This design was run with modified .lib files in place of the original ASAP7 PDK's. Gate delays, capacitances and power were changed (see the excerpt below), so these are not the results of the original ASAP7. The PDK's .lef, .gds and wire RC files are unchanged.

### config.mk
export PLATFORM = asap7
export DESIGN_NAME = tinyalu_core
export DESIGN_NICKNAME = d
export VERILOG_FILES = /design/src/rtl/tinyalu_core.sv
export SDC_FILE = /design/constraint.sdc
export NUM_CORES = 1
export LEC_CHECK = 0
export BUFFER_PORTS_ARGS = -buffer_cell BUFx4_ASAP7_75t_R
export CAP_MARGIN = 20
export CORE_AREA = 2 2 12.7 23.5
export CORNER = TC
export DETAILED_ROUTE_END_ITERATION = 10
export DIE_AREA = 0 0 14.7 25.5
export GPL_TIMING_DRIVEN = 0
export PLACE_DENSITY_LB_ADDON = 0.12
export SYNTH_ARGS = -nofsm -noshare
export SYNTH_HDL_FRONTEND = slang
export SYNTH_SLANG_ARGS = --single-unit
export TC_NLDM_LIB_FILES = /design/modified/asap7sc7p5t_AO_RVT_TT_nldm_211120.lib /design/modified/asap7sc7p5t_INVBUF_RVT_TT_nldm_220122.lib /design/modified/asap7sc7p5t_OA_RVT_TT_nldm_211120.lib /design/modified/asap7sc7p5t_SIMPLE_RVT_TT_nldm_211120.lib /design/modified/asap7sc7p5t_SEQ_RVT_TT_nldm_220123.lib
### constraint.sdc
# times in ps, capacitances in fF
create_clock -name clk -period 1170 [get_ports clk]
set_clock_uncertainty 20 [all_clocks]
set_input_delay 117 -clock clk [delete_from_list [all_inputs] [get_ports clk]]
set_output_delay 117 -clock clk [all_outputs]
set_load 10 [all_outputs]
### src/rtl/tinyalu_core.sv
// tinyalu_core: responder side of the TinyALU start/done handshake.
// Single-cycle add/and/xor, multi-cycle multiply (MUL_LATENCY edges, 1..8),
// one-cycle done pulse with a registered, held result.
// Optional feature macro: TINYALU_ILLEGAL_OP_ERR_EN adds an illegal_op pulse
// output and makes opcodes 5/6 complete with result 0 instead of being ignored.
module tinyalu_core #(
  parameter int WIDTH       = 9,
  parameter int MUL_LATENCY = 3
) (
  input  logic                 clk,
  input  logic                 reset_n,
  input  logic [WIDTH-1:0]     A,
  input  logic [WIDTH-1:0]     B,
  input  logic [2:0]           op,
  input  logic                 start,
  output logic                 done,
  output logic [2*WIDTH-1:0]   result
`ifdef TINYALU_ILLEGAL_OP_ERR_EN
  ,
  output logic                 illegal_op
`endif
);

  localparam int RW = 2 * WIDTH;

  localparam logic [1:0] IDLE = 2'd0;
  localparam logic [1:0] EXEC = 2'd1;
  localparam logic [1:0] MUL  = 2'd2;
  localparam logic [1:0] HOLD = 2'd3;

  localparam logic [2:0] OP_ADD = 3'd1;
  localparam logic [2:0] OP_AND = 3'd2;
  localparam logic [2:0] OP_XOR = 3'd3;
  localparam logic [2:0] OP_MUL = 3'd4;

  // Counter covers MUL_LATENCY-1 for latencies up to 8.
  localparam logic [2:0] CNT_LOAD = 3'(MUL_LATENCY - 1);

  logic [1:0]       state_q, state_d;
  logic [WIDTH-1:0] a_q, a_d;
  logic [WIDTH-1:0] b_q, b_d;
  logic [2:0]       op_q, op_d;
  logic [2:0]       cnt_q, cnt_d;
  logic             done_q, done_d;
  logic [RW-1:0]    result_q, result_d;
  logic             illegal_q, illegal_d;

  logic [RW-1:0]    a_ext;
  logic [RW-1:0]    b_ext;
  logic [RW-1:0]    alu_res;
  logic [RW-1:0]    mul_res;

  assign a_ext   = RW'(a_q);
  assign b_ext   = RW'(b_q);
  assign mul_res = a_ext * b_ext;

  // Single-cycle datapath on the latched operands; unknown opcodes give 0.
  always_comb begin
    alu_res = '0;
    case (op_q)
      OP_ADD:  alu_res = a_ext + b_ext;
      OP_AND:  alu_res = a_ext & b_ext;
      OP_XOR:  alu_res = a_ext ^ b_ext;
      default: alu_res = '0;
    endcase
  end

  // Handshake FSM: accept in IDLE, execute or count down, then wait for start to drop.
  always_comb begin
    state_d   = state_q;
    a_d       = a_q;
    b_d       = b_q;
    op_d      = op_q;
    cnt_d     = cnt_q;
    done_d    = 1'b0;
    result_d  = result_q;
    illegal_d = 1'b0;
    case (state_q)
      IDLE: begin
        if (start) begin
          case (op)
            OP_ADD, OP_AND, OP_XOR: begin
              a_d     = A;
              b_d     = B;
              op_d    = op;
              state_d = EXEC;
            end
            OP_MUL: begin
              a_d     = A;
              b_d     = B;
              op_d    = op;
              cnt_d   = CNT_LOAD;
              state_d = MUL;
            end
`ifdef TINYALU_ILLEGAL_OP_ERR_EN
            3'd5, 3'd6: begin
              a_d     = A;
              b_d     = B;
              op_d    = op;
              state_d = EXEC;
            end
`endif
            default: ;
          endcase
        end
      end
      EXEC: begin
        done_d    = 1'b1;
        result_d  = alu_res;
        illegal_d = (op_q == 3'd5) || (op_q == 3'd6);
        state_d   = HOLD;
      end
      MUL: begin
        if (cnt_q == 3'd0) begin
          done_d   = 1'b1;
          result_d = mul_res;
          state_d  = HOLD;
        end else begin
          cnt_d = cnt_q - 3'd1;
        end
      end
      HOLD: begin
        if (!start) begin
          state_d = IDLE;
        end
      end
      default: state_d = IDLE;
    endcase
  end

  // State and datapath registers; reset clears everything and abandons any operation.
  always_ff @(posedge clk or negedge reset_n) begin
    if (!reset_n) begin
      state_q   <= IDLE;
      a_q       <= '0;
      b_q       <= '0;
      op_q      <= '0;
      cnt_q     <= '0;
      done_q    <= 1'b0;
      result_q  <= '0;
      illegal_q <= 1'b0;
    end else begin
      state_q   <= state_d;
      a_q       <= a_d;
      b_q       <= b_d;
      op_q      <= op_d;
      cnt_q     <= cnt_d;
      done_q    <= done_d;
      result_q  <= result_d;
      illegal_q <= illegal_d;
    end
  end

  assign done   = done_q;
  assign result = result_q;

`ifdef TINYALU_ILLEGAL_OP_ERR_EN
  assign illegal_op = illegal_q;
`else
  logic unused_illegal;
  assign unused_illegal = illegal_q;
`endif

endmodule

### asap7_excerpts/config.mk
# Some lines of asap7/config.mk
# The design's config.mk overrides what is set with ?=.
export DONT_USE_CELLS          = *x1p*_ASAP7* *xp*_ASAP7*
export DONT_USE_CELLS          += SDF* ICG*
export PLACE_DENSITY ?= 0.60
export MIN_ROUTING_LAYER       ?= M2
export MIN_CLK_ROUTING_LAYER   ?= M4
export MAX_ROUTING_LAYER       ?= M7
### asap7_excerpts/tech.lef
# Some lines of asap7/lef/asap7_tech_1x_201209.lef
LAYER M2
  TYPE ROUTING ;
  DIRECTION HORIZONTAL ;
  WIDTH 0.018 ;
  PITCH 0.045 0.036 ;
END M2
LAYER M3
  TYPE ROUTING ;
  DIRECTION VERTICAL ;
  PITCH 0.036 ;
  WIDTH 0.018 ;
END M3
LAYER M4
  TYPE ROUTING ;
  DIRECTION HORIZONTAL ;
  PITCH 0.048 ;
  WIDTH 0.024 ;
END M4
LAYER M5
  TYPE ROUTING ;
  DIRECTION VERTICAL ;
  PITCH 0.048 ;
  WIDTH 0.024 ;
END M5
LAYER M6
  TYPE ROUTING ;
  DIRECTION HORIZONTAL ;
  PITCH 0.064 ;
  WIDTH 0.032 ;
END M6
LAYER M7
  TYPE ROUTING ;
  DIRECTION VERTICAL ;
  PITCH 0.064 ;
  WIDTH 0.032 ;
  TYPE ROUTING ;
  DIRECTION VERTICAL ;
END M7
# Some lines of asap7/lef/asap7sc7p5t_28_R_1x_220121a.lef
SITE asap7sc7p5t
  CLASS CORE ;
  SIZE 0.054 BY 0.270 ;
END asap7sc7p5t
### asap7_excerpts/setRC.tcl
# Some lines of asap7/setRC.tcl
# kohm/um and fF/um, for estimates until the routed wires are extracted.
set_layer_rc -layer M2 -resistance 4.62311E-02 -capacitance 1.84542E-01
set_layer_rc -layer M3 -resistance 3.63251E-02 -capacitance 1.53955E-01
set_layer_rc -layer M4 -resistance 2.03083E-02 -capacitance 1.89434E-01
set_layer_rc -layer M5 -resistance 1.93005E-02 -capacitance 1.71593E-01
set_layer_rc -layer M6 -resistance 1.18619E-02 -capacitance 1.76146E-01
set_layer_rc -layer M7 -resistance 1.25311E-02 -capacitance 1.47030E-01
set_wire_rc -signal -resistance 3.23151E-02 -capacitance 1.73323E-01
set_wire_rc -clock -resistance 5.13971E-02 -capacitance 1.44549E-01
### asap7_excerpts/modified/cells.lib
/* Modified .lib (not the original ASAP7 values) */
/* An excerpt, not the whole library; the values are the modified ones that the flow read. Cells:
   for some kinds of gate, the type with the most total area after synthesis of the first run. Some
   cells of the worst setup path after layout of the first run are included. Delay tables are given
   for some arcs of that path, cut to the rows and columns near its slews and loads. Of an arc's
   conditions, only those that set its delay on the path are kept. Further tables are examples, with
   their first few index points only. All files have the units and conditions of the first. Other
   cells, attributes and tables are omitted. */
/* /design/modified/asap7sc7p5t_AO_RVT_TT_nldm_211120.lib (modified) */
library (asap7sc7p5t_AO_RVT_TT_nldm_211120) {
  delay_model : table_lookup;
  capacitive_load_unit (1,ff);
  leakage_power_unit : "1pW";
  time_unit : "1ps";
  voltage_unit : "1V";
  input_threshold_pct_fall : 50;
  input_threshold_pct_rise : 50;
  nom_voltage : 0.7;
  output_threshold_pct_fall : 50;
  output_threshold_pct_rise : 50;
  slew_lower_threshold_pct_fall : 10;
  slew_lower_threshold_pct_rise : 10;
  slew_upper_threshold_pct_fall : 90;
  slew_upper_threshold_pct_rise : 90;
  lu_table_template (delay_template_7x7_x1) {
    variable_1 : input_net_transition;
    variable_2 : total_output_net_capacitance;
  }
  cell (AO21x1_ASAP7_75t_R) {
    area : 0.08748;
    leakage_power () {
      value : 180.786;
    }
    pin (Y) {
      direction : output;
      function : "(A1 * A2) + (B)";
      max_capacitance : 46.08;
    }
    pin (A1) {
      direction : input;
      capacitance : 0.66723;
    }
    pin (A2) {
      direction : input;
      capacitance : 0.684024;
    }
    pin (B) {
      direction : input;
      capacitance : 0.684884;
    }
  }
  cell (AO32x1_ASAP7_75t_R) {
    area : 0.11664;
    pin (Y) {
      direction : output;
      function : "(A1 * A2 * A3) + (B1 * B2)";
      max_capacitance : 46.08;
      timing () {
        related_pin : "A2";
        timing_sense : positive_unate;
        timing_type : combinational;
        when : "(A1 * A3 * B1 * !B2)";
        cell_rise (delay_template_7x7_x1) {
          index_1 ("20, 40");
          index_2 ("0.72, 1.44, 2.88");
          values ( \
            "47.9043, 54.7783, 66.6599", \
            "55.5055, 62.5176, 74.5108" \
          );
        }
      }
    }
    pin (A1) {
      direction : input;
      capacitance : 0.602879;
    }
    pin (A2) {
      direction : input;
      capacitance : 0.500246;
    }
    pin (A3) {
      direction : input;
      capacitance : 0.558392;
    }
    pin (B1) {
      direction : input;
      capacitance : 0.531661;
    }
    pin (B2) {
      direction : input;
      capacitance : 0.48136;
    }
  }
}
/* /design/modified/asap7sc7p5t_INVBUF_RVT_TT_nldm_220122.lib (modified) */
library (asap7sc7p5t_INVBUF_RVT_TT_nldm_211120) {
  lu_table_template (delay_template_7x7_x1) {
    variable_1 : input_net_transition;
    variable_2 : total_output_net_capacitance;
  }
  cell (BUFx2_ASAP7_75t_R) {
    area : 0.0729;
    leakage_power () {
      value : 214.189;
    }
    pin (Y) {
      direction : output;
      function : "A";
      max_capacitance : 92.16;
    }
    pin (A) {
      direction : input;
      capacitance : 0.619764;
    }
  }
  cell (BUFx3_ASAP7_75t_R) {
    area : 0.08748;
    pin (Y) {
      direction : output;
      function : "A";
      max_capacitance : 92.16;
      timing () {
        related_pin : "A";
        timing_sense : positive_unate;
        timing_type : combinational;
        cell_fall (delay_template_7x7_x1) {
          index_1 ("80, 160");
          index_2 ("1.44, 2.88");
          values ( \
            "66.2436, 70.7537", \
            "87.3418, 92.4732" \
          );
        }
      }
    }
    pin (A) {
      direction : input;
      capacitance : 0.730324;
    }
  }
  cell (INVx1_ASAP7_75t_R) {
    area : 0.04374;
    leakage_power () {
      value : 101.806;
    }
    pin (Y) {
      direction : output;
      function : "!A";
      max_capacitance : 46.08;
      timing () {
        related_pin : "A";
        timing_sense : negative_unate;
        timing_type : combinational;
        cell_rise (delay_template_7x7_x1) {
          index_1 ("10, 20, 40, 80");
          index_2 ("1.44, 2.88");
          values ( \
            "16.4946, 24.5843", \
            "21.6814, 30.0537", \
            "29.392, 40.0953", \
            "39.9351, 55.0118" \
          );
        }
      }
    }
    pin (A) {
      direction : input;
      capacitance : 0.595131;
    }
  }
}
/* /design/modified/asap7sc7p5t_OA_RVT_TT_nldm_211120.lib (modified) */
library (asap7sc7p5t_OA_RVT_TT_nldm_211120) {
  lu_table_template (delay_template_7x7_x1) {
    variable_1 : input_net_transition;
    variable_2 : total_output_net_capacitance;
  }
  cell (OA211x2_ASAP7_75t_R) {
    area : 0.11664;
    leakage_power () {
      value : 236.085;
    }
    pin (Y) {
      direction : output;
      function : "(A1 * B * C) + (A2 * B * C)";
      max_capacitance : 92.16;
      timing () {
        related_pin : "A1";
        timing_sense : positive_unate;
        timing_type : combinational;
        cell_fall (delay_template_7x7_x1) {
          index_1 ("10, 20, 40");
          index_2 ("1.44, 2.88, 5.76");
          values ( \
            "53.633, 60.042, 70.4008", \
            "57.4515, 63.8944, 74.2905", \
            "65.5487, 71.9079, 82.2205" \
          );
        }
      }
    }
    pin (A1) {
      direction : input;
      capacitance : 0.575949;
    }
    pin (A2) {
      direction : input;
      capacitance : 0.609951;
    }
    pin (B) {
      direction : input;
      capacitance : 0.464698;
    }
    pin (C) {
      direction : input;
      capacitance : 0.477256;
    }
  }
}
/* /design/modified/asap7sc7p5t_SIMPLE_RVT_TT_nldm_211120.lib (modified) */
library (asap7sc7p5t_SIMPLE_RVT_TT_nldm_211120) {
  lu_table_template (delay_template_7x7_x1) {
    variable_1 : input_net_transition;
    variable_2 : total_output_net_capacitance;
  }
  power_lut_template (power_template_7x7_x1) {
    variable_1 : input_transition_time;
    variable_2 : total_output_net_capacitance;
  }
  cell (AND2x2_ASAP7_75t_R) {
    area : 0.08748;
    leakage_power () {
      value : 173.752;
    }
    pin (Y) {
      direction : output;
      function : "(A * B)";
      max_capacitance : 92.16;
      timing () {
        related_pin : "B";
        timing_sense : positive_unate;
        timing_type : combinational;
        cell_fall (delay_template_7x7_x1) {
          index_1 ("20, 40, 80, 160");
          index_2 ("1.44, 2.88");
          values ( \
            "29.7344, 33.506", \
            "37.6158, 41.5182", \
            "48.7166, 52.8739", \
            "64.2996, 68.9477" \
          );
        }
      }
    }
    pin (A) {
      direction : input;
      capacitance : 0.642824;
    }
    pin (B) {
      direction : input;
      capacitance : 0.700008;
    }
  }
  cell (FAx1_ASAP7_75t_R) {
    area : 0.20412;
    leakage_power () {
      value : 316.162;
    }
    pin (CON) {
      direction : output;
      function : "(!A * !B) + (!A * !CI) + (!B * !CI)";
      max_capacitance : 46.08;
      internal_power () {
        related_pin : "CI";
        when : "(!A * B)";
        rise_power (power_template_7x7_x1) {
          index_1 ("5, 10");
          index_2 ("0.72, 1.44, 2.88");
          values ( \
            "0.240151, 0.241084, 0.241967", \
            "0.238453, 0.239273, 0.24036" \
          );
        }
      }
    }
    pin (SN) {
      direction : output;
      function : "(A * B * !CI) + (A * !B * CI) + (!A * B * CI) + (!A * !B * !CI)";
      max_capacitance : 46.08;
      timing () {
        related_pin : "A";
        timing_sense : non_unate;
        timing_type : combinational;
        cell_fall (delay_template_7x7_x1) {
          index_1 ("40, 80, 160");
          index_2 ("1.44, 2.88");
          values ( \
            "67.7502, 97.9532", \
            "78.0433, 109.211", \
            "93.9652, 128.4" \
          );
        }
      }
    }
    pin (A) {
      direction : input;
      capacitance : 1.75388;
    }
    pin (B) {
      direction : input;
      capacitance : 1.91684;
    }
    pin (CI) {
      direction : input;
      capacitance : 1.43468;
    }
  }
  cell (NAND2x1_ASAP7_75t_R) {
    area : 0.08748;
    leakage_power () {
      value : 122.256;
    }
    pin (Y) {
      direction : output;
      function : "(!A) + (!B)";
      max_capacitance : 46.08;
    }
    pin (A) {
      direction : input;
      capacitance : 0.960478;
    }
    pin (B) {
      direction : input;
      capacitance : 0.960621;
    }
  }
  cell (NAND3x1_ASAP7_75t_R) {
    area : 0.16038;
    pin (Y) {
      direction : output;
      function : "(!A) + (!B) + (!C)";
      max_capacitance : 46.08;
      timing () {
        related_pin : "C";
        timing_sense : negative_unate;
        timing_type : combinational;
        cell_rise (delay_template_7x7_x1) {
          index_1 ("20, 40, 80, 160");
          index_2 ("0.72, 1.44");
          values ( \
            "28.7344, 33.0532", \
            "38.8703, 43.958", \
            "53.7262, 60.6367", \
            "75.1896, 84.0973" \
          );
        }
      }
    }
    pin (A) {
      direction : input;
      capacitance : 1.25477;
    }
    pin (B) {
      direction : input;
      capacitance : 1.22252;
    }
    pin (C) {
      direction : input;
      capacitance : 1.17176;
    }
  }
  cell (NOR2x1_ASAP7_75t_R) {
    area : 0.08748;
    leakage_power () {
      value : 164.946;
    }
    pin (Y) {
      direction : output;
      function : "(!A * !B)";
      max_capacitance : 46.08;
      timing () {
        related_pin : "B";
        timing_sense : negative_unate;
        timing_type : combinational;
        cell_fall (delay_template_7x7_x1) {
          index_1 ("40, 80, 160");
          index_2 ("1.44, 2.88");
          values ( \
            "28.3829, 37.9962", \
            "37.6427, 50.9014", \
            "50.5345, 68.573" \
          );
        }
      }
      internal_power () {
        related_pin : "B";
        rise_power (power_template_7x7_x1) {
          index_1 ("5, 10, 20");
          index_2 ("0.72, 1.44, 2.88");
          values ( \
            "0.262293, 0.267434, 0.271127", \
            "0.253977, 0.261887, 0.264081", \
            "0.248268, 0.252482, 0.257165" \
          );
        }
      }
    }
    pin (A) {
      direction : input;
      capacitance : 0.921251;
    }
    pin (B) {
      direction : input;
      capacitance : 0.935806;
    }
  }
  cell (OR2x2_ASAP7_75t_R) {
    area : 0.08748;
    leakage_power () {
      value : 169.71;
    }
    pin (Y) {
      direction : output;
      function : "(A) + (B)";
      max_capacitance : 92.16;
    }
    pin (A) {
      direction : input;
      capacitance : 0.567523;
    }
    pin (B) {
      direction : input;
      capacitance : 0.583256;
    }
  }
  cell (OR5x1_ASAP7_75t_R) {
    area : 0.11664;
    pin (Y) {
      direction : output;
      function : "(A) + (B) + (C) + (D) + (E)";
      max_capacitance : 46.08;
      timing () {
        related_pin : "B";
        timing_sense : positive_unate;
        timing_type : combinational;
        cell_fall (delay_template_7x7_x1) {
          index_1 ("10, 20, 40");
          index_2 ("1.44, 2.88");
          values ( \
            "80.3045, 92.9749", \
            "84.0263, 96.7101", \
            "91.5962, 104.269" \
          );
        }
      }
    }
    pin (A) {
      direction : input;
      capacitance : 0.57866;
    }
    pin (B) {
      direction : input;
      capacitance : 0.526027;
    }
    pin (C) {
      direction : input;
      capacitance : 0.524167;
    }
    pin (D) {
      direction : input;
      capacitance : 0.524872;
    }
    pin (E) {
      direction : input;
      capacitance : 0.566657;
    }
  }
  cell (TIEHIx1_ASAP7_75t_R) {
    area : 0.04374;
    leakage_power () {
      value : 1.13988;
    }
    pin (H) {
      direction : output;
      function : "1";
    }
  }
  cell (XNOR2x2_ASAP7_75t_R) {
    area : 0.16038;
    leakage_power () {
      value : 281.479;
    }
    pin (Y) {
      direction : output;
      function : "(A * B) + (!A * !B)";
      max_capacitance : 92.16;
      timing () {
        related_pin : "A";
        timing_sense : positive_unate;
        timing_type : combinational;
        when : "B";
        cell_rise (delay_template_7x7_x1) {
          index_1 ("5, 10, 20");
          index_2 ("1.44, 2.88, 5.76");
          values ( \
            "33.7396, 39.4337, 49.2121", \
            "35.5185, 41.2118, 50.9922", \
            "38.9823, 44.6567, 54.4008" \
          );
        }
      }
    }
    pin (A) {
      direction : input;
      capacitance : 1.33254;
    }
    pin (B) {
      direction : input;
      capacitance : 1.28828;
    }
  }
}
/* /design/modified/asap7sc7p5t_SEQ_RVT_TT_nldm_220123.lib (modified) */
library (asap7sc7p5t_SEQ_RVT_TT_nldm_220123) {
  lu_table_template (delay_template_7x7) {
    variable_1 : input_net_transition;
    variable_2 : total_output_net_capacitance;
  }
  power_lut_template (passive_power_template_7x1) {
    variable_1 : input_transition_time;
  }
  cell (DFFASRHQNx1_ASAP7_75t_R) {
    area : 0.37908;
    leakage_power () {
      value : 516.513;
    }
    pin (QN) {
      direction : output;
      function : "IQN";
      max_capacitance : 46.08;
      timing () {
        related_pin : "CLK";
        timing_sense : non_unate;
        timing_type : rising_edge;
        cell_rise (delay_template_7x7) {
          index_1 ("20, 40");
          index_2 ("2.88, 5.76, 11.52");
          values ( \
            "114.954, 138.083, 177.933", \
            "124.096, 147.231, 187.042" \
          );
        }
      }
    }
    pin (CLK) {
      direction : input;
      capacitance : 0.573995;
      internal_power () {
        when : "(!D * !RESETN * !SETN * !QN)";
        rise_power (passive_power_template_7x1) {
          index_1 ("5, 10, 20");
          values ( \
            "0.37649, 0.372392, 0.365511" \
          );
        }
      }
    }
    pin (D) {
      direction : input;
      capacitance : 0.696482;
    }
    pin (RESETN) {
      direction : input;
      capacitance : 0.91734;
    }
    pin (SETN) {
      direction : input;
      capacitance : 1.33852;
    }
    ff (IQN,IQNN) {
      clear : "!SETN";
      clocked_on : "CLK";
      next_state : "!D";
      preset : "!RESETN";
    }
  }
}
# results with the modified .lib
# Word level (Yosys, flattened, before mapping)

Cells that the tools add are included.

Flip-flop bits (word level): 45
Input bits: 24
Output and inout bits: 19
Logic and storage cells: 52

Add/subtract/negate cells: 2
Multiply operators: 1
Equal/unequal tests: 16
Multiplexer cells: 14
Bitwise logic cells: 2
Reduce and logical (&&, ||, !) cells: 10

Operator list:

| operator           | count |
|---|---|
| $pmux 18 s2        | 1 |
| $pmux 10 s3        | 1 |
| $mul 9x9->18       | 1 |
| $mux 18            | 1 |
| $eq 3x2->1 const B | 4 |
| $add 9x9->10       | 1 |
| $and 9x9->9        | 1 |
| $mux 3             | 3 |
| $xor 9x9->9        | 1 |
| $ne 2x2->1 const B | 4 |
| $pmux 2 s4         | 1 |
| $reduce_and 4->1   | 2 |
| $eq 3x1->1 const B | 2 |
| $mux 2             | 3 |
| $pmux 3 s2         | 1 |
| $eq 2x2->1 const B | 2 |
| $pmux 2 s2         | 1 |
| $reduce_bool 2->1  | 2 |
| $reduce_or 4->1    | 1 |
| $eq 3x3->1 const B | 1 |
| $logic_not 3->1    | 1 |
| $ne 3x1->1 const B | 1 |
| $reduce_and 3->1   | 1 |
| $reduce_or 3->1    | 1 |
| other kinds (7)    | 7 |

# Logic depth before layout (Yosys ltp)

Gate-level depths: netlist of the first run.

Depth after elaboration: 5
Depth in mapped cells: 18
Mapped depth without buffers: 17

# Least setup slack after synthesis of the first run

No wires, ideal clock.

Path kind: register to register
Start: register b_q[7]
End: register result_q[13], in the netlist result[13]
Setup time: 41.2 ps
Data arrival time: 1091.9 ps
Setup slack: 16.9 ps
Stages on the path, launching flop included: 17
Path buffers: 2
Period minus slack after synthesis: 1153.1 ps
Cell sequence: DFFASRHQNx1 -> BUFx2 -> BUFx2 -> NOR2x1 -> FAx1 -> INVx1 -> FAx1 -> INVx1 -> FAx1 -> INVx1 -> FAx1 -> OA211x2 -> OR5x1 -> AND2x2 -> OR4x1 -> NAND3x1 -> AO32x1

Cells in the longest elaborated chain, start to end: 3

Ends and longest elaborated chain:

| element                  | RTL line | text |
|---|---|---|
| start: declaration       | 41       | `logic [WIDTH-1:0] b_q, b_d;` |
| start signal: assignment | 136      | `b_q <= '0;` |
| start signal: assignment | 145      | `b_q <= b_d;` |
| $mul 9x9->18             | 55       | `assign mul_res = a_ext * b_ext;` |
| $mux 18                  | 114      | `if (cnt_q == 3'd0) begin` |
| $pmux 18 s2              | 78       | `case (state_q)` |
| end signal: assignment   | 149      | `result_q <= result_d;` |
| end: declaration         | 45       | `logic [RW-1:0] result_q, result_d;` |

No other way between the ends. The select of a mux whose other input is x is not followed.
A chain may end at the register's enable or synchronous reset.

# Worst setup path after layout of the first run

Start: register b_q[1]
End: register result_q[13], in the netlist result[13]

Same word-level chain as after synthesis.

# Cells and area after synthesis of the first run, for the excerpt's cell types

Cells by type:

| library cell     | count | total area (sq um) |
|---|---|---|
| DFFASRHQNx1      | 45    | 17.059 |
| FAx1             | 50    | 10.206 |
| NOR2x1           | 104   | 9.098 |
| XNOR2x2          | 41    | 6.576 |
| INVx1            | 109   | 4.768 |
| AO21x1           | 48    | 4.199 |
| BUFx2            | 31    | 2.260 |
| OR2x2            | 24    | 2.100 |
| AND2x2           | 19    | 1.662 |
| OA211x2          | 14    | 1.633 |
| NAND2x1          | 12    | 1.050 |
| AO32x1           | 6     | 0.700 |
| NAND3x1          | 4     | 0.642 |
| BUFx3            | 5     | 0.437 |
| OR5x1            | 1     | 0.117 |
| TIEHIx1          | 1     | 0.044 |
| other types (17) | 121   | 15.455 |
| total            | 635   | 78.003 |

# Cell delays on the worst setup path of the routed design of the first run

Loads are pin plus wire capacitance. Wire resistance can move a delay away from a plain table lookup.

Path kind: register to register
Clock arrival at the launching flip-flop: 100.1 ps

Arcs:

| library cell | arc     | edge in and out | input wire delay (ps) | input slew (ps) | fanout | load (fF) | cell delay (ps) |
|---|---|---|---|---|---|---|---|
| DFFASRHQNx1  | CLK->QN | rise->rise      | 0.0                   | 38.1            | 4      | 3.83      | 130.6 |
| BUFx3        | A->Y    | rise->rise      | 0.3                   | 79.6            | 10     | 11.88     | 85.1 |
| NOR2x1       | B->Y    | rise->fall      | 3.3                   | 75.6            | 3      | 2.15      | 42.8 |
| INVx1        | A->Y    | fall->rise      | 0.1                   | 57.2            | 1      | 1.76      | 36.7 |
| FAx1         | A->SN   | rise->fall      | 0.0                   | 42.8            | 1      | 1.80      | 75.8 |
| FAx1         | CI->CON | fall->rise      | 0.2                   | 64.3            | 1      | 0.63      | 37.8 |
| FAx1         | CON->SN | rise->fall      | 0.0                   | 51.2            | 1      | 0.65      | 21.4 |
| INVx1        | A->Y    | fall->rise      | 0.0                   | 38.3            | 1      | 1.49      | 29.1 |
| FAx1         | CI->SN  | rise->rise      | 0.1                   | 33.0            | 1      | 0.68      | 46.0 |
| INVx1        | A->Y    | rise->fall      | 0.1                   | 44.4            | 1      | 1.79      | 28.6 |
| FAx1         | A->CON  | fall->rise      | 0.1                   | 32.5            | 5      | 4.35      | 62.0 |
| FAx1         | CON->SN | rise->fall      | 0.0                   | 105.4           | 4      | 2.94      | 50.7 |
| BUFx3        | A->Y    | fall->fall      | 0.4                   | 99.3            | 4      | 2.70      | 75.3 |
| OA211x2      | A1->Y   | fall->fall      | 0.3                   | 25.7            | 1      | 0.74      | 56.6 |
| OR5x1        | B->Y    | fall->fall      | 0.1                   | 23.1            | 2      | 1.87      | 88.9 |
| AND2x2       | B->Y    | fall->fall      | 0.2                   | 44.0            | 2      | 1.44      | 38.7 |
| OR4x1        | D->Y    | fall->fall      | 0.1                   | 13.3            | 2      | 2.04      | 78.8 |
| NAND3x1      | C->Y    | fall->rise      | 0.2                   | 41.6            | 1      | 0.57      | 38.4 |
| AO32x1       | A2->Y   | rise->rise      | 0.0                   | 35.8            | 1      | 0.81      | 54.7 |

Data arrival time: 1183.7 ps
Data required time: 1220.9 ps
Setup slack: 37.2 ps

# results with the modified .lib
==> results by group, run 1 <==
Drt
  • Routed WL: 1.664 mm
  • Drt drc: 0
  • Drt wl/cell: 1.863 um
  • Drt first pass iters: 3
  • Routed vias: 5,303
  • Drt via density: 5.938
  • Antenna viol nets, final: 0
  • Iter 0 DRT Violations: 102

Logic synthesis
  • Dominant cells by area after synthesis: DFFASRHQNx1, FAx1, NOR2x1
  • Seq/Total Area, Yosys: 21.87%
  • Post-Syn Instances: 635
  • Synthesized flop and latch total: 45
  • Share of the synthesized area in the top cell type: 21.87%
  • Synthesized area: 78.00 sq um
  • Post-synth top area cell: DFFASRHQNx1
  • Post-synth cell types: 33
  • Synth Warn #: 1
  • Synth Area per Inst: 0.1228 sq um

Timing
  • Tcrit/Tclk final: 96.82%
  • Slew headroom: 23.84%
  • Final hold vios: 0
  • Max Freq: 882.8 MHz
  • Worst Tran Pin Value: 243.7 ps
  • Final setup violating endpoints: 0
  • Slew Viols, Final: 0
  • RSZ-0062 raised after global routing: no
  • Final min period: 1133 ps

Hold path
  • Worst Hold Class: in -> async

Die
  • Core ar.: 226.9 sq um
  • Chip width: 14.70 um
  • Starting density of the core: 34.38%
  • IO Pins: 43
  • Die Height: 25.50 um
  • Total Die Area: 374.9 sq um
  • Core Rows: 79

Finish
  • Synthesis-to-finish area growth: 16.62%
  • Non-Filler Instances: 893
  • Share of cells above drive strength 1: 34.97%
  • Fin nets: 808
  • Commonest non-fill, non-tap cells in the layout: INVx1, NOR2x1, FAx1
  • Core Util, Final: 40.09%
  • Finished Cell Area: 90.96 sq um
  • Fill cells: 1,254
  • N_diodes: 0
  • Commonest non-fill, non-tap cell in the layout: INVx1

Clock tree
  • CTS Buf Count: 5
  • TritonCTS clock tree: built
  • H-Tree Depth: 2
  • TritonCTS Sinks: 45
  • Clock Pin Slew Worst Setup and Hold Paths: 38 ps
  • Root buffer cell: BUFx8
  • Worst skew pair latency: 102 ps
  • Clock Tree Buf Depth: 2
  • Hold-fix buffers, CTS: 0

Placement
  • Port bufs: 42
  • Area after DPL: 88.82 sq um
  • Placed cell count: 879
  • HPWL after detailed placement: 1.363 mm
  • Routability cong.: 0.5508

Setup path
  • FF-to-FF End: result[13]
  • CP max FO: 10
  • Critical path type: reg -> reg
  • Crit path DAT: 1184 ps
  • Max stage delay on crit path: 131 ps
  • Reg-to-reg slack, setup: 37 ps
  • CP top delay family: adder cells
  • Crit-path cells: BUFx3, NOR2x1, INVx1, FAx1, FAx1, INVx1, FAx1, INVx1, FAx1, BUFx3, OA211x2, OR5x1, AND2x2, OR4x1, NAND3x1, AO32x1
  • Most used cell, CP: FAx1
  • Crit end category: register
  • Reg-to-reg startpoint: b_q[1]
  • Worst EP required: 1221 ps
  • Buffer and inverter count on the worst path: 5
  • Worst setup SP type: register
  • Worst Reg-to-Reg Cells: 16
  • Crit path max-delay cell type: DFFASRHQNx1

Flow run
  • Maxcap violations: 0

GRT
  • Tot GR Track Use: 5.480%
  • Busiest layer in global routing: M2
  • GR Util M4: 1.145%
  • GR Layer Usage M2: 12.00%
  • Largest net degree at the start of global routing: 46
  • Grt ovf: 0
  • Vias in the first global route: 5,016
  • Grt M3 use: 11.98%
  • First-pass GRT wire length: 2.624 mm

Outcome
  • Outcome: finished clean
synthesized netlist by cell type:
master and count:
BUFx2 31, AO31x2 1, TIEHIx1 1, AO32x1 6, FAx1 50, OR4x1 7
MAJx2 19, OR4x2 1, NAND2x1 12, INVx2 1, AND3x1 8, AO221x1 5
OA21x2 16, AND4x1 2, OA211x2 14, AO22x1 5, AO211x2 5, NAND3x1 4
OAI21x1 11, AOI21x1 5, AND2x2 19, OR2x2 24, OA22x2 3, OA31x2 2
AO21x1 48, NOR2x1 104, OR3x1 11, OR5x1 1, XNOR2x2 41, DFFASRHQNx1 45
INVx1 109, XOR2x2 19, BUFx3 5
logic make-up after synthesis:
family | synth area share, %
simple gates | 22.26
fa+ha+maj | 16.28
flops | 21.87
other cells | 0.05607
compound gates | 17.55
buf+inv | 9.645
xor+xnor | 12.34
worst register-to-register path, stage by stage (launching register included):
cell	delay, ps
DFFASRHQNx1	131
BUFx3	85
NOR2x1	46
INVx1	37
FAx1	76
FAx1	59
INVx1	29
FAx1	46
INVx1	29
FAx1	113
BUFx3	76
OA211x2	57
OR5x1	89
AND2x2	39
OR4x1	79
NAND3x1	39
AO32x1	55
flip-flops by register name (all words and copies together), names as in the netlist:
register  flops
a_q           9
b_q           9
cnt_q         3
done          1
op_q          3
result       18
state_q       2
final cells by class:
| type | count | area (sq um) | share of cell area, % |
|---|---|---|---|
| buffer | 33 | 2.639 | 2.901 |
| clock buffer | 5 | 0.8748 | 0.9617 |
| clock inverter | 3 | 0.5395 | 0.5930 |
| inverter | 110 | 4.826 | 5.305 |
| multi-input combinational | 443 | 53.38 | 58.68 |
| sequential | 45 | 17.06 | 18.75 |
| tap | 158 | 4.607 | 5.065 |
| tie | 45 | 1.968 | 2.164 |
| timing repair buffer | 51 | 5.074 | 5.578 |
how the worst max path moves through the flow:
| stage | startpoint | endpoint | slack, ps | cells past startpoint |
|---|---|---|---|---|
| global placement | a_q[7] | result[13] | -82 | 16 |
| floorplan | b_q[7] | result[13] | 17 | 16 |
| finish | b_q[1] | result[13] | 37 | 16 |
| detailed placement | a_q[7] | result[13] | -80 | 16 |
| global route | b_q[1] | result[13] | 0.6 | 16 |
| CTS | b_q[8] | result[13] | 0.4 | 17 |
per-stage QoR:
step           hold WS (ps)  TNS, ps  setup WS (ps)
6_report              19.92        0          37.19
5_1_grt               22.97        0         0.6009
4_1_cts               24.44        0         0.3697
3_5_place_dp          88.66   -176.5         -80.35
3_3_place_gp          87.30   -187.1         -82.47
2_1_floorplan         62.29        0          16.89
layer usage:
metal	part of all wire (%)	wire [um]	vias up
M3	53	888	165
M5	1.9	31	2
M2	39	652	3067
M7	0.24	4	-
M6	0	0	2
M1	-	-	2049
M4	5.2	86	18
repair_timing:
item / 4_1_cts / 5_1_grt
pin swaps: 2 / 2
setup endpoints to repair: 5 / 6
hold endpoints to repair: 0 / 0
setup buffers: 3 / 6
gates resized for setup: 0 / 11
Power of run 1 is not shown: default switching activity piles up to over one toggle a cycle in this logic, so the estimate is an artifact.
==> run 2: changes to the inputs <==
==> constraint.sdc (replaced) <==
# times in ps, capacitances in fF
create_clock -name clk -period 970 [get_ports clk]
set_clock_uncertainty 20 [all_clocks]
set_input_delay 97 -clock clk [delete_from_list [all_inputs] [get_ports clk]]
set_output_delay 97 -clock clk [all_outputs]
set_load 10 [all_outputs]
# results with the modified .lib
==> run 2 against run 1 <==
Effect of this change: final cell count grew 8.0%; the run now ends with hold timing, setup timing unresolved; wire length grew 5.6%; non-clock buffer count grew 71; final area grew 9.3%; first-iteration DRC count grew 18%; count of clock-buffer cells in the layout is the same; via count grew 4.6%; register-to-register slack lost 97 ps; worst hold slack lost 22 ps; critical path depth grew 1; worst setup slack lost 97 ps; sequential share of layout area shrank 1.6 points.
==> results by group, run 2 (same netlist as run 1, synthesis figures left out) <==
Outcome
  • Outcome: finished, violations left
  • Failing checks: hold timing, setup timing

Drt
  • Drt first pass iters: 4
  • Drt via density: 5.755
  • Drt wl/cell: 1.824 um
  • Antenna viol nets, final: 0
  • Drt drc: 0
  • Routed vias: 5,548
  • Routed WL: 1.758 mm
  • Iter 0 DRT Violations: 120

Finish
  • Fin nets: 879
  • Share of cells above drive strength 1: 42.06%
  • Synthesis-to-finish area growth: 27.42%
  • Commonest non-fill, non-tap cells in the layout: INVx1, NOR2x1, BUFx3
  • Fill cells: 1,266
  • Max reg flops: 18
  • Sequential cell area: 17.06 sq um
  • Area occupied by multi-input gates: 53.87 sq um
  • Commonest non-fill, non-tap cell in the layout: INVx1
  • N_diodes: 0

Clock tree
  • Clock Tree Buf Depth: 2
  • CTS Buf Count: 5
  • Hold-fix buffers, CTS: 0
  • Root buffer cell: BUFx8
  • H-Tree Depth: 2
  • TritonCTS Sinks: 45
  • TritonCTS clock tree: built
  • Worst skew pair latency: 100 ps
  • Clock Pin Slew Worst Setup and Hold Paths: 37 ps

Setup path
  • Crit path DAT: 1081 ps
  • Worst EP required: 1021 ps
  • Critical path type: reg -> reg
  • Worst setup SP type: register
  • CP max FO: 7
  • Crit end category: register

Timing
  • Worst hold margin: -2.548 ps
  • Final hold vios: 3
  • Worst Tran Pin Value: 240.0 ps
  • Max Freq: 970.9 MHz
  • Setup ws final: -59.93 ps
  • Final setup violating endpoints: 8
  • Slew headroom: 25.00%
  • RSZ-0062 raised after global routing: yes
  • Tcrit/Tclk final: 106.2%
  • Slew Viols, Final: 0
  • Final min period: 1030 ps

Die
  • Die Height: 25.50 um
  • IO Pins: 43
  • Chip width: 14.70 um
  • Core Rows: 79
  • Starting density of the core: 34.38%
  • Total Die Area: 374.9 sq um
  • Core ar.: 226.9 sq um

Placement
  • Pre-CTS setup slack: -187.0 ps
  • Port bufs: 42
  • Routability cong.: 0.5584
  • HPWL after detailed placement: 1.381 mm

GRT
  • Tot GR Track Use: 5.805%
  • Grt ovf: 0
  • Vias in the first global route: 5,430
  • Largest net degree at the start of global routing: 46
  • First-pass GRT wire length: 2.788 mm

Hold path
  • Worst Hold Class: in -> async

Flow run
  • Maxcap violations: 0
-- run 2: final cells by class --
type	instances	area share (%)
Sequential cell	45	17.16
Clock buffer	5	0.8802
Tie cell	45	1.980
Timing Repair Buffer	120	11.43
Tap cell	158	4.635
Buffer	35	4.313
Inverter	110	4.870
Clock inverter	3	0.5281
Multi-Input combinational cell	443	54.20
-- run 2: metal layers --
metal  global-route usage, %  wire length, um  vias to the layer above
M7                         0                0                        -
M6                         0                0                        0
M5                    0.9725               25                        0
M4                     1.261               92                       15
M3                     13.09              957                      160
M2                     12.51              683                     3183
M1                         -                -                     2190
-- run 2: worst paths after layout --
check	from	to	slack (ps)	depth (start not counted)
worst min-delay path	reset_n	result[16]	-3	1
max in group asynchronous	reset_n	b_q[1]	861	1
min in group clk	B[5]	b_q[5]	25	2
worst max-delay path	a_q[6]	result[14]	-60	17
worst max register to register	a_q[6]	result[14]	-60	17
worst min register to register	result[5]	result[5]	86	1
-- run 2: what timing repair did --
| item | in CTS | in global routing |
|---|---|---|
| cloned | 3 | 0 |
| pin swaps | 32 | 11 |
| resized for setup | 39 | 5 |
| endpoints found under the setup margin | 10 | 9 |
| setup buffers | 59 | 16 |
-- run 2: per-stage QoR --
| step | std cells | cell area, sq um | util (%) | TNS, ps |
|---|---|---|---|---|
| final | 964 | 99.39 | 43.80 | -292.0 |
| after detailed placement | 879 | 89.74 | 39.55 | -1240 |
| after global routing | 964 | 99.39 | 43.80 | -602.5 |
| after global placement | 879 | 89.74 | 39.55 | -1253 |
| after CTS | 948 | 97.82 | 43.11 | -311.7 |
| after floorplan | 679 | 80.85 | - | -497.8 |
-- run 2: worst max-delay path, stage by stage, from the launching register on --
cell and delay, ps:
DFFASRHQNx1 121, BUFx6f 63, OR2x2 57, FAx1 76, FAx1 61, INVx1 32
FAx1 45, INVx1 26, FAx1 82, BUFx3 53, BUFx3 44, OR2x2 44
OA21x2 42, OA21x2 41, OA21x2 40, AO22x2 60, XNOR2x2 47, AO22x1 41
Power of run 2 is left out for the same reason.
==> run 3: changes to the inputs <==
--- a/config.mk
+++ b/config.mk
@@ -12,7 +12,8 @@
 export DETAILED_ROUTE_END_ITERATION = 10
 export DIE_AREA = 0 0 14.7 25.5
 export GPL_TIMING_DRIVEN = 0
-export PLACE_DENSITY_LB_ADDON = 0.12
+export HOLD_SLACK_MARGIN = 2.0
+export PLACE_DENSITY = 0.52
 export SYNTH_ARGS = -nofsm -noshare
 export SYNTH_HDL_FRONTEND = slang
 export SYNTH_SLANG_ARGS = --single-unit
# results with the modified .lib
==> run 3 against run 2 <==
Effect of this change: the flow finishes with violations (setup timing); via count is 0.87% higher; first-iteration DRC count down 21%; worst setup slack worse by 8.0 ps; count of clock-buffer cells in the layout unchanged; wire length shrank 1.3%; global-route usage hardly changed; sequential cell count unchanged; maximum frequency decreased by 0.77%; sequential share of layout area up 0.17 points; critical path type unchanged; largest cell class unchanged.
==> results by group, run 3 (same netlist as run 1, synthesis figures left out) <==
Setup path
  • FF-to-FF End: result[13]
  • Worst setup SP type: register
  • Most used cell, CP: FAx1
  • Crit path DAT: 1111 ps
  • CP max FO: 6
  • Worst setup endpoint: result[13]
  • Max stage delay on crit path: 130 ps
  • Crit-path cells: BUFx6f, OR2x2, OR3x1, INVx2, FAx1, INVx1, FAx1, INVx1, FAx1, BUFx3, AND2x2, OA21x2, OR5x1, AND2x2, OR4x1, AO21x1, AO32x1
  • Crit end category: register
  • Worst Reg-to-Reg Cells: 17
  • CP top delay family: simple AND/OR/NAND/NOR gates
  • Levels on crit path: 17
  • CP Launch Point: b_q[6]
  • Worst EP required: 1043 ps
  • Crit path max-delay cell type: DFFASRHQNx1
  • Critical path type: reg -> reg
  • Buffer and inverter count on the worst path: 5
  • Reg-to-reg slack, setup: -68 ps
  • Reg-to-reg startpoint: b_q[6]

Drt
  • Drt first pass iters: 4
  • Drt wl/cell: 1.822 um
  • Iter 0 DRT Violations: 95
  • Routed WL: 1.736 mm
  • Drt drc: 0
  • Antenna viol nets, final: 0
  • Drt via density: 5.872
  • Routed vias: 5,596
  • WL M2: 657 um
  • M4 WL: 108 um
  • Routed wl M3: 944 um

Clock tree
  • Worst skew pair latency: 102 ps
  • TritonCTS Sinks: 45
  • TritonCTS clock tree: built
  • Clock Pin Slew Worst Setup and Hold Paths: 40 ps
  • Root buffer cell: BUFx8
  • H-Tree Depth: 2
  • CTS Buf Count: 5
  • Clock Tree Buf Depth: 2

GRT
  • Tot GR Track Use: 5.772%
  • Vias in the first global route: 5,578
  • Largest net degree at the start of global routing: 46
  • First-pass GRT wire length: 2.811 mm
  • Grt ovf: 0

Timing
  • Final hold vios: 0
  • Final min period: 1038 ps
  • Setup ws final: -67.89 ps
  • Worst Tran Pin Value: 246.5 ps
  • Final setup violating endpoints: 9
  • Slew Viols, Final: 0
  • RSZ-0062 raised after global routing: yes
  • Tcrit/Tclk final: 107.0%
  • Max Freq: 963.5 MHz
  • Slew headroom: 22.98%

Finish
  • Synthesis-to-finish area growth: 26.15%
  • Max reg flops: 18
  • Core Util, Final: 43.37%
  • Commonest non-fill, non-tap cells in the layout: INVx1, NOR2x1, BUFx3
  • Fin nets: 868
  • N_diodes: 0
  • Fill cells: 1,255
  • Share of cells above drive strength 1: 41.64%
  • Commonest non-fill, non-tap cell in the layout: INVx1

Flow run
  • Maxcap violations: 0

Die
  • Chip width: 14.70 um
  • IO Pins: 43
  • Core ar.: 226.9 sq um
  • Core Rows: 79
  • Die Height: 25.50 um
  • Starting density of the core: 34.38%
  • Total Die Area: 374.9 sq um

Outcome
  • Failing checks: setup timing
  • Outcome: finished, violations left

Hold path
  • Worst Hold Class: in -> reg

Placement
  • Port bufs: 42
  • Routability cong.: 0.5524
  • HPWL after detailed placement: 1.349 mm
==> run 3: cell count changes in the layout (fill, tap and decap cells not counted), moves of 2 or more <==
cell,delta
INVx2,+2
NOR2x2,+2
INVx1,-2
BUFx2,+2
NOR2x1,-2
BUFx4f,-2
BUFx3,-9
==> run 3: how the worst min path moves through the flow <==
stage | slack, ps | cells past startpoint | from | to
after floorplan | 42 | 0 | reset_n | a_q[0]
after global placement | 87 | 1 | result[5] | result[5]
after detailed placement | 88 | 1 | result[5] | result[5]
after CTS | 5 | 1 | reset_n | result[15]
after global routing | 21 | 2 | B[6] | b_q[6]
final | 23 | 2 | A[3] | a_q[3]
==> run 3: final cells by class <==
class	instances	area [sq um]	share of cell area, %
multi-input combinational	443	53.98	54.85
sequential	45	17.06	17.34
timing repair buffer	109	10.24	10.40
clock buffer	5	0.8748	0.8890
tie	45	1.968	2.000
inverter	110	4.870	4.949
clock inverter	3	0.5249	0.5334
buffer	35	4.287	4.356
tap	158	4.607	4.682
==> run 3: timing repair <==
item | 4_1_cts | 5_1_grt
hold buffers | 0 | 1
cloned | 2 | 1
setup endpoints to repair | 10 | 10
gates resized for setup | 37 | 7
pin swaps | 25 | 27
endpoints found under the hold margin | 0 | 3
setup buffers | 50 | 13
==> run 3: per-stage QoR <==
| step | std cells | hold slack (ps) | instance area (sq um) | setup WS, ps | setup TNS, ps |
|---|---|---|---|---|---|
| after global routing | 953 | 21.11 | 98.40 | -103.0 | -639.2 |
| after floorplan | 679 | 42.29 | 80.85 | -103.3 | -497.8 |
| after detailed placement | 879 | 88.22 | 89.74 | -186.3 | -1250 |
| after CTS | 938 | 4.836 | 96.84 | -77.32 | -363.1 |
| after global placement | 879 | 87.32 | 89.74 | -184.3 | -1205 |
| final | 953 | 22.50 | 98.40 | -67.89 | -351.1 |
==> run 3: routing by layer <==
metal	up-vias	part of all wire [%]	global-route usage [%]
M2	3239	38	12.34
M7	-	0	0
M5	2	1.4	1.047
M3	172	54	12.91
M4	14	6.2	1.420
M1	2169	-	-
M6	0	0	0
==> run 3: worst register-to-register path, delay by kind of cell, from the launching register on <==
kind	cells	stage delay, ps
AO/OA/AOI/OAI	3	151
buffers and inverters	5	203
flip-flops	1	130
adder cells (fa/ha/maj)	3	179
AND/OR/NAND/NOR	6	348
Power of run 3 is left out for the same reason.
